**src/rtl/fetch_pkg.sv**
```systemverilog
// Shared definitions for the instruction prefetch queue: default widths,
// fetch FSM encoding and the packed {pc, inst} FIFO entry width.
package fetch_pkg;

   localparam int XLEN_DEF   = 64;
   localparam int INST_W_DEF = 32;
   localparam logic [XLEN_DEF-1:0] RESET_PC_DEF = 64'h0;

   typedef enum logic [1:0] {
      IDLE  = 2'd0,
      WAIT  = 2'd1,
      DRAIN = 2'd2
   } fetch_state_e;

   function automatic int entry_w(input int xlen, input int inst_w);
      return xlen + inst_w;
   endfunction

   // Width of one queued entry, packed as {pc, inst}.
   localparam int ENTRY_W = entry_w(XLEN_DEF, INST_W_DEF);

endpackage

```
**src/rtl/fetch_fifo.sv**
```systemverilog
// Small synchronous FIFO with combinational head read and a flush that
// overrides push and pop. Head reads as zero while the FIFO is empty.
module fetch_fifo #(
   parameter int WIDTH = 96,
   parameter int DEPTH = 4
) (
   input  logic                     clk,
   input  logic                     rst_n,
   input  logic                     push_i,
   input  logic                     pop_i,
   input  logic                     flush_i,
   input  logic [WIDTH-1:0]         wdata_i,
   output logic [$clog2(DEPTH):0]   count_o,
   output logic [WIDTH-1:0]         head_o
);

   localparam int PTR_W = $clog2(DEPTH);
   localparam logic [PTR_W:0] FULL_CNT = (PTR_W + 1)'(DEPTH);

   logic [WIDTH-1:0] mem_q [DEPTH];
   logic [PTR_W-1:0] wr_ptr_q;
   logic [PTR_W-1:0] rd_ptr_q;
   logic [PTR_W:0]   count_q;
   logic             do_push;
   logic             do_pop;
   logic             empty;

   assign empty   = (count_q == '0);
   assign do_pop  = pop_i && !empty;
   assign do_push = push_i && ((count_q != FULL_CNT) || do_pop);

   always_ff @(posedge clk or negedge rst_n) begin
      if (!rst_n) begin
         wr_ptr_q <= '0;
         rd_ptr_q <= '0;
         count_q  <= '0;
      end else if (flush_i) begin
         wr_ptr_q <= '0;
         rd_ptr_q <= '0;
         count_q  <= '0;
      end else begin
         if (do_push) wr_ptr_q <= wr_ptr_q + PTR_W'(1);
         if (do_pop)  rd_ptr_q <= rd_ptr_q + PTR_W'(1);
         case ({do_push, do_pop})
            2'b10:   count_q <= count_q + (PTR_W + 1)'(1);
            2'b01:   count_q <= count_q - (PTR_W + 1)'(1);
            default: count_q <= count_q;
         endcase
      end
   end

   // Storage is a register file so the head is visible in the cycle after a push.
   for (genvar gi = 0; gi < DEPTH; gi++) begin : g_entry
      always_ff @(posedge clk) begin
         if (do_push && !flush_i && (wr_ptr_q == PTR_W'(gi))) begin
            mem_q[gi] <= wdata_i;
         end
      end
   end

   assign count_o = count_q;
   assign head_o  = empty ? '0 : mem_q[rd_ptr_q];

endmodule

```
**src/rtl/fetch_prefetch_queue.sv**
```systemverilog
// Sequential instruction prefetcher: one outstanding imem request, responses
// queued with their PCs, flush-and-refetch on redirect from execute.
module fetch_prefetch_queue
   import fetch_pkg::*;
#(
   parameter int XLEN   = XLEN_DEF,
   parameter int INST_W = INST_W_DEF,
   parameter int DEPTH  = 4,
   parameter logic [XLEN-1:0] RESET_PC = XLEN'(RESET_PC_DEF)
) (
   input  logic              clk,
   input  logic              reset,
   output logic              imem_req,
   output logic [XLEN-1:0]   imem_addr,
   input  logic              imem_ack,
   input  logic [INST_W-1:0] imem_rdata,
   input  logic              redirect_valid,
   input  logic [XLEN-1:0]   redirect_pc,
   output logic              inst_valid,
   output logic [INST_W-1:0] inst,
   output logic [XLEN-1:0]   inst_pc,
   output logic [XLEN-1:0]   inst_pc4,
   input  logic              inst_ready
);

   localparam int E_W   = entry_w(XLEN, INST_W);
   localparam int CNT_W = $clog2(DEPTH) + 1;
   localparam logic [CNT_W-1:0] DEPTH_CNT = CNT_W'(DEPTH);

   fetch_state_e     state_q;
   logic             req_q;
   logic [XLEN-1:0]  addr_q;
   logic [XLEN-1:0]  fetch_pc_q;

   logic [CNT_W-1:0] count;
   logic [CNT_W-1:0] count_next;
   logic [E_W-1:0]   head;
   logic             push;
   logic             pop;
   logic             space_free;
   logic [XLEN-1:0]  target_pc;

   assign inst_valid = (count != '0);
   assign pop        = inst_valid && inst_ready;
   assign push       = imem_ack && (state_q == WAIT) && !redirect_valid;
   assign count_next = redirect_valid ? '0
                     : count + CNT_W'(push) - CNT_W'(pop);
   // A request only goes out when its response is guaranteed a slot.
   assign space_free = (count_next < DEPTH_CNT);
   assign target_pc  = redirect_pc & ~XLEN'(3);

   always_ff @(posedge clk or negedge reset) begin
      if (!reset) begin
         state_q    <= IDLE;
         req_q      <= 1'b0;
         addr_q     <= RESET_PC;
         fetch_pc_q <= RESET_PC;
      end else begin
         if (redirect_valid)  fetch_pc_q <= target_pc;
         else if (push)       fetch_pc_q <= addr_q + XLEN'(4);

         case (state_q)
            IDLE: begin
               if (!redirect_valid && space_free) begin
                  state_q <= WAIT;
                  req_q   <= 1'b1;
                  addr_q  <= fetch_pc_q;
               end
            end
            WAIT: begin
               if (redirect_valid) begin
                  if (imem_ack) begin
                     state_q <= IDLE;
                     req_q   <= 1'b0;
                  end else begin
                     state_q <= DRAIN;
                  end
               end else if (imem_ack) begin
                  if (space_free) begin
                     addr_q <= addr_q + XLEN'(4);
                  end else begin
                     state_q <= IDLE;
                     req_q   <= 1'b0;
                  end
               end
            end
            DRAIN: begin
               if (imem_ack) begin
                  state_q <= IDLE;
                  req_q   <= 1'b0;
               end
            end
            default: begin
               state_q <= IDLE;
               req_q   <= 1'b0;
            end
         endcase
      end
   end

   fetch_fifo #(
      .WIDTH (E_W),
      .DEPTH (DEPTH)
   ) u_fifo (
      .clk     (clk),
      .rst_n   (reset),
      .push_i  (push),
      .pop_i   (pop),
      .flush_i (redirect_valid),
      .wdata_i ({addr_q, imem_rdata}),
      .count_o (count),
      .head_o  (head)
   );

   assign imem_req  = req_q;
   assign imem_addr = addr_q;
   assign inst      = head[INST_W-1:0];
   assign inst_pc   = head[E_W-1:INST_W];
   assign inst_pc4  = inst_valid ? (inst_pc + XLEN'(4)) : '0;

endmodule

```
**config.mk**
```make
export PLATFORM = ihp-sg13g2
export DESIGN_NAME = fetch_prefetch_queue
export DESIGN_NICKNAME = d
export VERILOG_FILES = /design/src/rtl/fetch_pkg.sv /design/src/rtl/fetch_fifo.sv /design/src/rtl/fetch_prefetch_queue.sv
export SDC_FILE = /design/constraint.sdc
export NUM_CORES = 1
export LEC_CHECK = 0
export BUFFER_PORTS_ARGS = -buffer_cell sg13g2_buf_2
export CAP_MARGIN = 20
export CORE_MARGIN = 20
export CORE_UTILIZATION = 50
export DETAILED_ROUTE_END_ITERATION = 10
export GPL_TIMING_DRIVEN = 0
export PLACE_DENSITY = 0.67
export SLEW_MARGIN = 10
export SYNTH_ARGS = -nofsm -noshare
export SYNTH_HDL_FRONTEND = slang
export SYNTH_SLANG_ARGS = --single-unit
```
**constraint.sdc**
```tcl
create_clock -name clk -period 6.3 [get_ports clk]
set_input_delay 1.575 -clock clk [delete_from_list [all_inputs] [get_ports clk]]
set_output_delay 1.575 -clock clk [all_outputs]
set_load 0.05 [all_outputs]
```
==> Word level (Yosys, flattened, before mapping) <==
Memory sizes are Yosys's and may differ from the RTL's.
Index checks and enable logic that the tools add are counted.
{ "classes": {"n_shift": 0, "n_lt_le_gt_ge": 1, "multipliers": 0, "eq_ne": 15, "add_sub_neg": 8, "bitwise": 0, "n_div": 0, "n_reduce_logical": 29, "muxes": 46} }
{ "op_table": {"columns": ["operator", "count"], "rows": [
  ["64-bit two-way mux", 7],
  ["96-bit two-way mux", 4],
  ["96-bit OR reduction", 3],
  ["64-bit by 3-bit adder with 64-bit output, second input constant", 2],
  ["64-bit one-hot mux with 2 select lines", 1],
  ["2-bit two-way mux", 13],
  ["1-bit two-way mux", 16],
  ["1-bit logical AND", 11],
  ["2-bit != test, second input constant", 5],
  ["3-bit != test, second input constant", 3],
  ["2-bit == test, second input constant", 4],
  ["2-bit nonzero test", 4],
  ["2-bit by 1-bit == test with 1-bit output, second input constant", 3],
  ["3-bit two-way mux", 2],
  ["2-bit one-hot mux with 3 select lines", 1],
  ["3-bit one-hot mux with 2 select lines", 1],
  ["3-bit nonzero test", 2],
  ["5-bit AND reduction", 1],
  ["2-bit by 1-bit adder with 2-bit output, second input constant", 2],
  ["2-bit logical NOT", 2],
  ["4-bit AND reduction", 1],
  ["3-bit by 1-bit adder with 3-bit output", 1],
  ["3-bit by 1-bit adder with 3-bit output, second input constant", 1],
  ["3-bit logical NOT", 1],
  ["other kinds (7)", 8]
]} }
{ "totals": {"mem_bits_rw": 384, "register_bits": 138, "latch_bits": 0, "n_memories": 1, "inputBits": 101, "out_inout_bits": 226, "rom_bits": 0, "wordCells": 107} }
{ "memory_table": {"columns": ["name", "depth", "width", "read_ports", "rd_clocked_by_memory_dff", "wr", "line", "rtl"], "rows": [
  ["u_fifo.mem_q", 4, 96, 1, 0, 1, "fetch_fifo.sv:20", "logic [WIDTH-1:0] mem_q [DEPTH];"]
]} }

==> Depth between registers and ports, before layout <==
Gate-level depths: netlist of the first run.
{ "depth": {"word_depth": 13, "depth_mapped": 13, "ltp_nobuf": 8} }

==> Cells and area by module <==
From an unflattened synthesis of the first run, not the netlist that was laid out.
{ "hier_totals": {"cells_unflattened": 2398, "hier_area_um2": 49898.7} }
{ "modules_own_cells": {"columns": ["module", "cells_per_inst", "area_each_um2", "instances", "seq_area_each_um2"], "rows": [
  ["fetch_fifo", 1095, 32312.6, 1, 19154.6],
  ["fetch_prefetch_queue", 1303, 17586.1, 1, 6417.5]
]} }

==> Worst setup path after synthesis of the first run <==
No wires, ideal clock.
{ "synth_timing": {"path_type": "reg-to-output", "from": "register u_fifo.rd_ptr_q[0]", "to": "output port inst_pc4[49]", "arrival_time_ns": 2.048, "setup_slack_ns": 2.677, "path_stages_with_launch": 13, "required_time_ns": 4.725, "path_buffers": 6, "path_cell_list": "dfrbpq_1 -> buf_16 -> buf_16 -> buf_16 -> buf_8 -> mux4_1 -> and2_1 -> buf_1 -> nand4_1 -> or4_1 -> buf_1 -> nor3_1 -> xor2_1"} }
{ "synth_between": {"elab_chain_cells": 4} }
{ "synth_lines": {"columns": ["item", "line", "rtl"], "rows": [
  ["from (decl)", "fetch_fifo.sv:22", "logic [PTR_W-1:0] rd_ptr_q;"],
  ["from (signal assigned)", "fetch_fifo.sv:43", "if (do_pop) rd_ptr_q <= rd_ptr_q + PTR_W'(1);"],
  ["memory 4 x 96 bit", null, null],
  ["96-bit two-way mux", "fetch_fifo.sv:62", "assign head_o = empty ? '0 : mem_q[rd_ptr_q];"],
  ["via inst_pc[38]", "fetch_prefetch_queue.sv:21", "output logic [XLEN-1:0] inst_pc,"],
  ["64-bit by 3-bit adder with 64-bit output", "fetch_prefetch_queue.sv:119", "assign inst_pc4 = inst_valid ? (inst_pc + XLEN'(4)) : '0;"],
  ["64-bit two-way mux", "fetch_prefetch_queue.sv:119", null],
  ["to (decl)", "fetch_prefetch_queue.sv:22", "output logic [XLEN-1:0] inst_pc4,"]
]} }
The timed path passes the listed nets, and every way through them passes these cells.

==> Worst setup path in the final report of the first run <==
{ "layout_timing": {"from": "register u_fifo.rd_ptr_q[0]", "to": "output port inst_pc4[1]"} }
{ "layout_between": {"elab_chain_cells": 4} }
{ "layout_lines": {"columns": ["item", "line"], "rows": [
  ["memory 4 x 96 bit", null],
  ["96-bit two-way mux", "fetch_fifo.sv:62"],
  ["64-bit by 3-bit adder with 64-bit output", "fetch_prefetch_queue.sv:119"],
  ["64-bit two-way mux", "fetch_prefetch_queue.sv:119"]
]} }
No other way between the ends.

==> summary.md, run 1 <==
| Metric | Value |
|---|---|
| Worst setup SP type | flip-flop |
| Mux share of post-synthesis cell area | 17.6% |
| Clock transition at the registers of the reported paths | 20 ps |
| I/O pin count | 327 |
| Highest clock rate | 0.165 GHz |
| Required time of the critical path | 4720 ps |
| Crit-path cells | buf_16 > buf_16 > buf_1 > buf_8 > buf_2 > buf_4 > buf_1 > buf_2 > buf_1 > buf_2 > buf_1 > buf_2 > buf_1 > mux4_1 > and2_1 > buf_1 > buf_2 |
| Netlist Area Pre-Place | 50300 um2 |
| Top_reg_cell synth | dfrbpq_1 |
| Hold Buf Count CTS | 0 |
| First-pass GRT wire length | 197000 um |
| WL final | 140000 um |
| Die Area | 128000 um2 |
| Final min period | 6080 ps |
| Initial DRC count | 1628 |
| Period utilisation layout | 96.4% |
| Hold Path Class | flip-flop to flip-flop |
| Largest net degree at the start of global routing | 17 |
| Static leakage power | 2760 nW |
| Slowest-stage cell, CP | buf_1 |
| CTS HTree Levels | 4 |
| Simple-gate share of the synthesized area | 13.2% |
| Synth top area share | 50.8% |
| Status | finished with violations |
| Flops & latches, synth | 522 |
| Row count | 83 |
| Failing checks | fanout limit |
| Detail Route Antenna Nets | 0 |
| Via density | 6.45 |
| Crit path top cell by count | buf_1 |
| Routed via count | 23200 |
| Initial antenna violation count | 1 |
| Hold Fails Final Rpt | 0 |
| Dpl cell area | 57500 um2 |
| CTS tree | done |
| Root buffer cell | buf_16 |
| CP endpoint kind | primary output |
| DR DRC count | 0 |
| Distinct cell type count after synthesis | 37 |
| Wire per inst | 38.9 um |
| Core area | 99400 um2 |
| Gr ovfl total | 0 |
| Largest stage delay, worst path | 380 ps |
| Largest family of logic cells by synthesized area | multiplexers |
| Slew Viols, Final | 0 |
| Total CTS buffers | 83 |
| Worst-Skew Late Latency | 340 ps |
| Clock sinks | 522 |
| Share of layout cells above drive strength 1 | 15.2% |
| Clk buf depth | 3 |
| CP arrival | 4500 ps |
| Commonest cells in the synthesized netlist | 522 x dfrbpq_1, 282 x o21ai_1, 275 x mux2_1 |
| Clock skew | 11.8 ps |
| Post-CTS sizing | 0 |
| HPWL after DPL | 114000 um |
| Top cells by area, synth | dfrbpq_1 51%, mux2_1 9.9%, mux4_1 7.7% |
| Crit path kind | flip-flop to primary output |
| Final #Nets | 3680 |
| Rel. slew slack | 78.9% |
| N_taps | 0 |
| Compound-Gate Fraction of Synth Area | 8.69% |
| Die width | 357 um |
| IR drop worst, VDD | 2.78 mV |
| Post-route cell area | 61900 um2 |
| Vias in the first global route | 23700 |
| DIE HEIGHT | 357 um |
| Input/output buffers | 321 |
| Setup Buffers After CTS | 0 |
| P&R area growth vs syn | 23.1% |
| XOR/XNOR Fraction of Synth Area | 3.35% |
| Post-Syn Area per Cell | 19.4 um2 |
| Largest area contributor in the netlist | dfrbpq_1 |
| Measured slew at the worst slew-check pin | 530 ps |
| Drt first pass iters | 5 |
| Metal3 WL | 68400 um |
| Metal2 WL | 61900 um |
| Cell with the most instances after synthesis | dfrbpq_1 |
| Post-Syn Instances | 2589 |
| Max Cap Viol | 0 |
| GPL Wtd Cong | 0.552 |
| TNS Setup | 0 ps |
| Total track usage | 13.9% |
| Starting density of the core | 50.6% |
| DR WL Metal4 | 9440 um |
| Crit-path max FO | 8 |
| Max-fanout violation count | 1 |
| Synthesis warning total | 1 |
| PwrDens | 181 nW/um2 |
| RSZ-0062 raised after global routing | false |
| Seq/Total Area, Yosys | 50.8% |
| Final setup fails | 0 |
[metal layers]
layer	part of all wire (%)	vias up	GRT usage (%)
Metal3	49	976	24.5
Metal5	0.10	-	0
Metal2	44	11000	30.4
Metal4	6.7	31	1.54
Metal1	-	11200	-
[cells by family (layout without fill, tap and decap cells)]
group	Yosys count	after routing
buffers and inverters	365	985
XOR/XNOR	116	116
multiplexers	377	377
flip-flops	522	522
AND/OR/NAND/NOR	753	753
other	1	385
AO/OA/AOI/OAI	455	455
[registers in the layout (all words and copies together) (netlist names)]
signal	count
imem_addr	64
imem_req	1
u_fifo.wr_ptr_q	2
u_fifo.mem_q	384
fetch_pc_q	64
u_fifo.rd_ptr_q	2
state_q	2
u_fifo.count_o	3
[critical path: cells and delay by family, from the launching register on]
family                 cells  cell delay (ps)
buffers and inverters     15             3510
muxes                      1              320
DFF                        1              210
and+or+nand+nor            1              110
[cell usage in the layout, fill, tap and decap left out]
cell type    n
dfrbpq_1   522
buf_8       11
nor2_1     107
and4_1      12
nor4_1      22
nand3b_1    13
mux2_1     275
and2_1     108
nor3_1      22
inv_1       63
nand2b_1    13
nor2b_1     51
nand3_1     60
a221oi_1     8
a22oi_1     82
and3_1      11
nand2_1    255
or3_2        1
xor2_1      34
inv_4        1
tiehi      384
xnor2_1     82
o21ai_1    282
buf_16     102
nand4_1     41
or3_1        6
inv_2        1
buf_1      390
nor4_2       6
buf_2      392
or4_1        7
buf_4       25
nor3_2       7
a21o_1      15
mux4_1     102
antennanp    1
or2_1       11
a21oi_1     68
[per-stage QoR]
step                setup WS [ps]  total power, mW  hold slack [ps]  util, %  instances
floorplan                    2680             7.07              262        -       2972
global placement             2190             7.77              271     56.4       3293
detailed placement            362             7.90              276     57.8       3494
CTS                          13.2             11.2              283     62.3       3592
global route                 16.7             11.5              294     62.3       3592
finish                        224             11.2              281     62.3       3593
[path summary, 6_finish.rpt]
path / to / from / slack, ps / cells past startpoint
min in group asynchronous: imem_addr[41]$_DFFE_PN0P_ / reset / 1660 / 2
setup / recovery: inst_pc4[1] / u_fifo.rd_ptr_q[0]$_DFFE_PN0P_ / 220 / 17
hold / removal: u_fifo.mem_q[3][89]$_DFFE_PP_ / u_fifo.mem_q[3][89]$_DFFE_PP_ / 280 / 2
hold reg to reg: u_fifo.mem_q[3][89]$_DFFE_PP_ / u_fifo.mem_q[3][89]$_DFFE_PP_ / 280 / 2
max in group asynchronous: fetch_pc_q[43]$_DFFE_PN0P_ / reset / 3780 / 6
setup reg to reg: u_fifo.rd_ptr_q[0]$_DFFE_PN0P_ / u_fifo.count_o[0]$_DFFE_PN0P_ / 2660 / 18
[where the power goes]
part / internal [mW] / switching, mW
Sequential: 5.34 / 0.287
Combinational: 0.877 / 1.40
Clock: 2.26 / 1.07
[area by class of cell]
type                            count  area (um2)
Timing Repair Buffer              522        4380
Fill cell                        4911       37500
Antenna cell                        1        5.44
Sequential cell                   522       25600
Inverter                           65         361
Tie cell                          384        2790
Multi-Input combinational cell   1701       21600
Clock buffer                       98        4450
Buffer                            300        2810
No activity file was read; power rests on OpenSTA's default activity.
==> run 2, diff against run 1 <==
--- a/config.mk
+++ b/config.mk
@@ -7,11 +7,14 @@
 export LEC_CHECK = 0
 export BUFFER_PORTS_ARGS = -buffer_cell sg13g2_buf_2
 export CAP_MARGIN = 20
+export CELL_PAD_IN_SITES_DETAIL_PLACEMENT = 1
+export CELL_PAD_IN_SITES_GLOBAL_PLACEMENT = 2
 export CORE_MARGIN = 20
-export CORE_UTILIZATION = 50
+export CORE_UTILIZATION = 45
+export CTS_BUF_LIST = sg13g2_buf_4 sg13g2_buf_8 sg13g2_buf_16
 export DETAILED_ROUTE_END_ITERATION = 10
 export GPL_TIMING_DRIVEN = 0
-export PLACE_DENSITY = 0.67
+export PLACE_DENSITY = 0.84
 export SLEW_MARGIN = 10
 export SYNTH_ARGS = -nofsm -noshare
 export SYNTH_HDL_FRONTEND = slang
==> run 2 against run 1 <==
The flow still finishes with violations (fanout limit). Core utilization down 5.9 points. Sequential share of layout area barely moved. Cell area about the same.
==> summary.md, run 2 (synthesis results as in run 1) <==
| Metric | Value |
|---|---|
| Largest stage delay, worst path | 320 ps (was 380 ps) |
| Final #Nets | 3679 (was 3680) |
| Max reg flops | 384 (unchanged) |
| Slew Viols, Final | 0 (unchanged) |
| CP endpoint kind | primary output (unchanged) |
| Rel. slew slack | 71.3% (was 78.9%) |
| Max Cap Viol | 0 (unchanged) |
| First-pass GRT wire length | 227000 um (was 197000 um) |
| Root buffer cell | buf_16 (unchanged) |
| Vias in the first global route | 24800 (was 23700) |
| N_diodes | 0 (was 1) |
| Wire per inst | 45.5 um (was 38.9 um) |
| Detail Route Antenna Nets | 0 (unchanged) |
| WL final | 163000 um (was 140000 um) |
| Row count | 87 (was 83) |
| Crit-path cells | buf_8 > buf_8 > buf_2 > buf_8 > buf_1 > buf_2 > buf_1 > buf_2 > buf_1 > buf_2 > buf_2 > buf_2 > buf_2 > buf_2 > buf_1 > mux4_1 > and2_1 > buf_1 > buf_2 (was buf_16 > buf_16 > buf_1 > buf_8 > buf_2 > buf_4 > buf_1 > buf_2 > buf_1 > buf_2 > buf_1 > buf_2 > buf_1 > mux4_1 > and2_1 > buf_1 > buf_2) |
| CTS tree | done (unchanged) |
| Total power | 11.3 mW (was 11.2 mW) |
| Metal3 WL | 74700 um (was 68400 um) |
| I/O pin count | 327 (unchanged) |
| CP arrival | 4350 ps (was 4500 ps) |
| Commonest non-fill, non-tap cell in the layout | dfrbpq_1 (unchanged) |
| Worst-Skew Late Latency | 350 ps (was 340 ps) |
| Slowest-stage cell, CP | buf_1 (unchanged) |
| Reg area | 25600 um2 (unchanged) |
| IR drop worst, VDD | 3.08 mV (was 2.78 mV) |
| Metal2 WL | 79200 um (was 61900 um) |
| Clock transition at the registers of the reported paths | 30 ps (was 20 ps) |
| GPL Wtd Cong | 0.569 (was 0.552) |
| Drt first pass iters | 5 (unchanged) |
| Total CTS buffers | 83 (unchanged) |
| Via density | 6.58 (was 6.45) |
| DR WL Metal4 | 9390 um (was 9440 um) |
| Hold Fails Final Rpt | 0 (unchanged) |
| Crit-path max FO | 8 (unchanged) |
| Share of layout cells above drive strength 1 | 15.5% (was 15.2%) |
| Crit path top cell by count | buf_2 (was buf_1) |
| Final setup fails | 0 (unchanged) |
| Gr ovfl total | 0 (unchanged) |
| Total track usage | 14.8% (was 13.9%) |
| Input/output buffers | 321 (unchanged) |
| N_taps | 0 (unchanged) |
| Commonest non-fill, non-tap cells in the layout | 522 x dfrbpq_1, 402 x buf_2, 384 x tiehi (was 522 x dfrbpq_1, 392 x buf_2, 390 x buf_1) |
| Crit path kind | flip-flop to primary output (unchanged) |
| Failing checks | fanout limit (unchanged) |
| Measured slew at the worst slew-check pin | 719 ps (was 530 ps) |
| Period utilisation layout | 94.1% (was 96.4%) |
| HPWL after DPL | 134000 um (was 114000 um) |
| Clk buf depth | 3 (unchanged) |
| Initial antenna violation count | 0 (was 1) |
| Hold Path Class | flip-flop to flip-flop (unchanged) |
| Status | finished with violations (unchanged) |
| Final Instance Count excl. Fillers | 3591 (was 3593) |
| Largest net degree at the start of global routing | 17 (unchanged) |
| P&R area growth vs syn | 23.1% (about the same) |
| Required time of the critical path | 4720 ps (about the same) |
| Clock sinks | 522 (unchanged) |
| WHS | 284 ps (was 281 ps) |
| Die width | 374 um (was 357 um) |
| Initial DRC count | 1508 (was 1628) |
| CTS HTree Levels | 4 (unchanged) |
| PwrDens | 183 nW/um2 (was 181 nW/um2) |
| Final min period | 5930 ps (was 6080 ps) |
| Core Util, Final | 56.4% (was 62.3%) |
| Placed Instances | 3493 (was 3494) |
| Hold Buf Count CTS | 0 (unchanged) |
| Multi-input gate area | 21600 um2 (unchanged) |
| Die Area | 140000 um2 (was 128000 um2) |
| Max-fanout violation count | 1 (unchanged) |
| Worst setup SP type | flip-flop (unchanged) |
| Highest clock rate | 0.169 GHz (was 0.165 GHz) |
| Clock skew | 11.2 ps (was 11.8 ps) |
| RSZ-0062 raised after global routing | false (unchanged) |
| Routed via count | 23600 (was 23200) |
| Static leakage power | 3090 nW (was 2760 nW) |
| Largest reg by FF count | u_fifo.mem_q (unchanged) |
| # fillers | 6887 (was 4911) |
| Core area | 110000 um2 (was 99400 um2) |
| DR DRC count | 0 (unchanged) |
| DIE HEIGHT | 374 um (was 357 um) |
| Starting density of the core | 45.8% (was 50.6%) |
## run 2: changes by cell type in the layout (fill, tap and decap cells not counted)
cell       previous run  this run
buf_2               392       402
buf_1               390       379
antennanp             1         0
## run 2: through the flow
step | instance area (um2) | setup TNS, ps | worst slack [ps]
global route | 61900 | 0 | 27.4
detailed placement | 57500 | -7430 | -484
floorplan | 53100 | 0 | 2680
global placement | 56000 | 0 | 1800
CTS | 61900 | 0 | 57.1
finish | 61900 | 0 | 372
## run 2: worst max-delay path: cells and delay by family, from the launching register on
family | cells | cell delay, ps
buffers and inverters | 17 | 3430
DFF | 1 | 230
muxes | 1 | 200
and+or+nand+nor | 1 | 110
## run 2: where the power goes
group          total [mW]  internal, mW  switching, mW
logic                2.32         0.878           1.44
clock network        3.38          2.26           1.12
registers            5.65          5.34          0.304
total                11.3          8.48           2.86
## run 2: path summary, 6_finish.rpt
kind,start,endpoint,slack [ps],cells past startpoint
worst max-delay path,u_fifo.rd_ptr_q[1]$_DFFE_PN0P_,inst_pc4[0],370,19
worst min register to register,u_fifo.mem_q[3][45]$_DFFE_PP_,u_fifo.mem_q[3][45]$_DFFE_PP_,280,2
max in group asynchronous,reset,imem_addr[25]$_DFFE_PN0P_,3950,4
min in group asynchronous,reset,imem_addr[19]$_DFFE_PN0P_,1660,2
worst min-delay path,u_fifo.mem_q[3][45]$_DFFE_PP_,u_fifo.mem_q[3][45]$_DFFE_PP_,280,2
worst max register to register,u_fifo.rd_ptr_q[1]$_DFFE_PN0P_,u_fifo.rd_ptr_q[1]$_DFFE_PN0P_,2460,17
## run 2: area by class of cell
| cell class | instances | area share [%] |
|---|---|---|
| multi-input combinational | 1701 | 34.8 |
| sequential | 522 | 41.3 |
| clock buffer | 98 | 7.18 |
| timing repair buffer | 521 | 7.09 |
| buffer | 300 | 4.54 |
| tie | 384 | 4.50 |
| inverter | 65 | 0.583 |
## run 2: timing repair
| action | in CTS | in global routing |
|---|---|---|
| setup endpoints to repair | 79 | 33 |
| resized for setup | 11 | 3 |
| gates cloned | 0 | 0 |
| setup buffers | 0 | 0 |
## run 2: per-layer routing
metal   share of wire [%]  global-route usage (%)  up-vias
Metal5              0.070                       0        -
Metal4                5.7                    1.51       14
Metal1                  -                       -    11200
Metal3                 46                    24.3      826
Metal2                 48                    34.5    11600
==> run 3, diff against run 2 <==
--- a/config.mk
+++ b/config.mk
@@ -8,13 +8,13 @@
 export BUFFER_PORTS_ARGS = -buffer_cell sg13g2_buf_2
 export CAP_MARGIN = 20
 export CELL_PAD_IN_SITES_DETAIL_PLACEMENT = 1
-export CELL_PAD_IN_SITES_GLOBAL_PLACEMENT = 2
+export CELL_PAD_IN_SITES_GLOBAL_PLACEMENT = 1
 export CORE_MARGIN = 20
-export CORE_UTILIZATION = 45
+export CORE_UTILIZATION = 50
 export CTS_BUF_LIST = sg13g2_buf_4 sg13g2_buf_8 sg13g2_buf_16
 export DETAILED_ROUTE_END_ITERATION = 10
 export GPL_TIMING_DRIVEN = 0
-export PLACE_DENSITY = 0.84
+export PLACE_DENSITY = 0.92
 export SLEW_MARGIN = 10
 export SYNTH_ARGS = -nofsm -noshare
 export SYNTH_HDL_FRONTEND = slang
==> run 3 against run 2 <==
The run still ends with fanout limit unresolved. Clock-buffer cell count unchanged. Global-route usage increased by 2.6 points. Via count increased by 9.1%. Clock power about the same. Setup slack got worse by 110 ps. Sequential share of layout area unchanged. Sequential power increased by 0.9%. First-iteration DRC count increased by 75%. Power increased by 1.3%. Fmax decreased by 1.7%. Cell area unchanged. Die area decreased by 9.0%. Largest cell class unchanged. Highest routed layer unchanged.
==> summary.md, run 3 (synthesis results as in run 1) <==
| Metric | Value |
|---|---|
| Crit path kind | flip-flop to primary output (unchanged) |
| Starting density of the core | 50.6% (was 45.8%) |
| CTS tree | done (unchanged) |
| Measured slew at the worst slew-check pin | 696 ps (was 719 ps) |
| Initial antenna violation count | 0 (unchanged) |
| Clock skew | 22.5 ps (was 11.2 ps) |
| Drt first pass iters | 5 (unchanged) |
| Placed Instances | 3493 (unchanged) |
| Core area | 99400 um2 (was 110000 um2) |
| PwrDens | 186 nW/um2 (was 183 nW/um2) |
| Total track usage | 17.4% (was 14.8%) |
| Reg area | 25600 um2 (unchanged) |
| Row count | 83 (was 87) |
| Max-fanout violation count | 1 (unchanged) |
| Via density | 7.18 (was 6.58) |
| CP arrival | 4460 ps (was 4350 ps) |
| Status | finished with violations (unchanged) |
| Clock transition at the registers of the reported paths | 20 ps (was 30 ps) |
| Metal2 WL | 77400 um (was 79200 um) |
| Dpl cell area | 57500 um2 (unchanged) |
| Input/output buffers | 321 (unchanged) |
| RSZ-0062 raised after global routing | false (unchanged) |
| Final #Nets | 3679 (unchanged) |
| Required time of the critical path | 4720 ps (about the same) |
| # fillers | 6059 (was 6887) |
| DIE HEIGHT | 357 um (was 374 um) |
| Vias in the first global route | 26000 (was 24800) |
| Final min period | 6030 ps (was 5930 ps) |
| Commonest non-fill, non-tap cells in the layout | 522 x dfrbpq_1, 402 x buf_2, 384 x tiehi (unchanged) |
| Gr ovfl total | 0 (unchanged) |
| N_taps | 0 (unchanged) |
| Final setup fails | 0 (unchanged) |
| Largest net degree at the start of global routing | 17 (unchanged) |
| Die Area | 128000 um2 (was 140000 um2) |
| Period utilisation layout | 95.8% (was 94.1%) |
| Metal3 WL | 79000 um (was 74700 um) |
| Hold Buf Count CTS | 0 (unchanged) |
| Max reg flops | 384 (unchanged) |
| Routed via count | 25800 (was 23600) |
| N_diodes | 0 (unchanged) |
| Clock sinks | 522 (unchanged) |
| TNS Setup | 0 ps (unchanged) |
| Share of layout cells above drive strength 1 | 15.5% (unchanged) |
| Slew Viols, Final | 0 (unchanged) |
| Highest clock rate | 0.166 GHz (was 0.169 GHz) |
| DR DRC count | 0 (unchanged) |
| Worst-Skew Late Latency | 350 ps (about the same) |
| CTS HTree Levels | 4 (unchanged) |
| Largest reg by FF count | u_fifo.mem_q (unchanged) |
| Setup Buffers After CTS | 0 (unchanged) |
| Total power | 11.5 mW (was 11.3 mW) |
| P&R area growth vs syn | 23.1% (unchanged) |
| Static leakage power | 2390 nW (was 3090 nW) |
| Final Instance Count excl. Fillers | 3591 (unchanged) |
| CP endpoint kind | primary output (unchanged) |
| IR drop worst, VDD | 2.61 mV (was 3.08 mV) |
| Detail Route Antenna Nets | 0 (unchanged) |
| DR WL Metal4 | 15700 um (was 9390 um) |
| Multi-input gate area | 21600 um2 (unchanged) |
| Worst setup SP type | flip-flop (unchanged) |
| Total CTS buffers | 83 (unchanged) |
| Max Cap Viol | 0 (unchanged) |
| Root buffer cell | buf_16 (unchanged) |
| HPWL after DPL | 131000 um (was 134000 um) |
| Post-route cell area | 61900 um2 (unchanged) |
| Rel. slew slack | 72.2% (was 71.3%) |
| Wire per inst | 48.5 um (was 45.5 um) |
| Commonest non-fill, non-tap cell in the layout | dfrbpq_1 (unchanged) |
| Hold Path Class | flip-flop to flip-flop (unchanged) |
| I/O pin count | 327 (unchanged) |
| Crit-path max FO | 8 (unchanged) |
| Hold Fails Final Rpt | 0 (unchanged) |
| GPL Wtd Cong | 0.571 (was 0.569) |
| WL final | 174000 um (was 163000 um) |
| Failing checks | fanout limit (unchanged) |
| Initial DRC count | 2646 (was 1508) |
| First-pass GRT wire length | 242000 um (was 227000 um) |
| Clk buf depth | 3 (unchanged) |
| Die width | 357 um (was 374 um) |
[run 3: path summary, 6_finish.rpt]
| path | from | end | slack (ps) | cells after the start |
|---|---|---|---|---|
| min in group asynchronous | reset | fetch_pc_q[1]$_DFFE_PN0P_ | 1650 | 2 |
| min reg2reg | u_fifo.mem_q[3][39]$_DFFE_PP_ | u_fifo.mem_q[3][39]$_DFFE_PP_ | 280 | 2 |
| max reg2reg | u_fifo.rd_ptr_q[1]$_DFFE_PN0P_ | u_fifo.rd_ptr_q[1]$_DFFE_PN0P_ | 2450 | 17 |
| max in group asynchronous | reset | fetch_pc_q[12]$_DFFE_PN0P_ | 3840 | 5 |
| min | u_fifo.mem_q[3][39]$_DFFE_PP_ | u_fifo.mem_q[3][39]$_DFFE_PP_ | 280 | 2 |
| max | u_fifo.rd_ptr_q[0]$_DFFE_PN0P_ | inst_pc4[0] | 270 | 17 |
[run 3: what timing repair did]
action | CTS | global route
endpoints found under the setup margin | 73 | 34
gates resized for setup | 9 | 5
pin swaps | 0 | 0
cloned | 0 | 0
[run 3: cell type report]
cell class / instances / share of cell area, %
Timing Repair Buffer: 521 / 7.08
Multi-Input combinational cell: 1701 / 34.8
Buffer: 300 / 4.54
Sequential cell: 522 / 41.3
Inverter: 65 / 0.583
Tie cell: 384 / 4.50
Clock buffer: 98 / 7.18
[run 3: metal layers]
metal   global-route usage [%]  part of all wire, %  up-vias
Metal2                    39.7                   44    12800
Metal3                    28.4                   45     1724
Metal1                       -                    -    11200
Metal5                   0.506                  1.2        -
Metal4                    2.29                  9.0      108
[run 3: worst max-delay path: stages, from the launching register on]
cell	delay [ps]
dfrbpq_1	260
buf_16	120
buf_16	70
buf_2	230
buf_8	150
buf_2	260
buf_4	200
buf_1	360
buf_2	230
buf_2	260
buf_2	220
buf_1	380
buf_2	240
buf_1	390
mux4_1	350
and2_1	120
buf_1	70
buf_2	140
[run 3: report_power, final]
part	internal [mW]	switching, mW
clock network	2.26	1.14
logic	0.878	1.52
registers	5.34	0.360
[run 3: per-stage QoR]
stage	utilization, %	worst slack [ps]	hold WS [ps]
after floorplan	-	2680	262
after global placement	56.4	1790	270
after detailed placement	57.8	-438	276
after CTS	62.3	1.89	286
after global routing	62.3	0.441	303
final	62.3	266	283
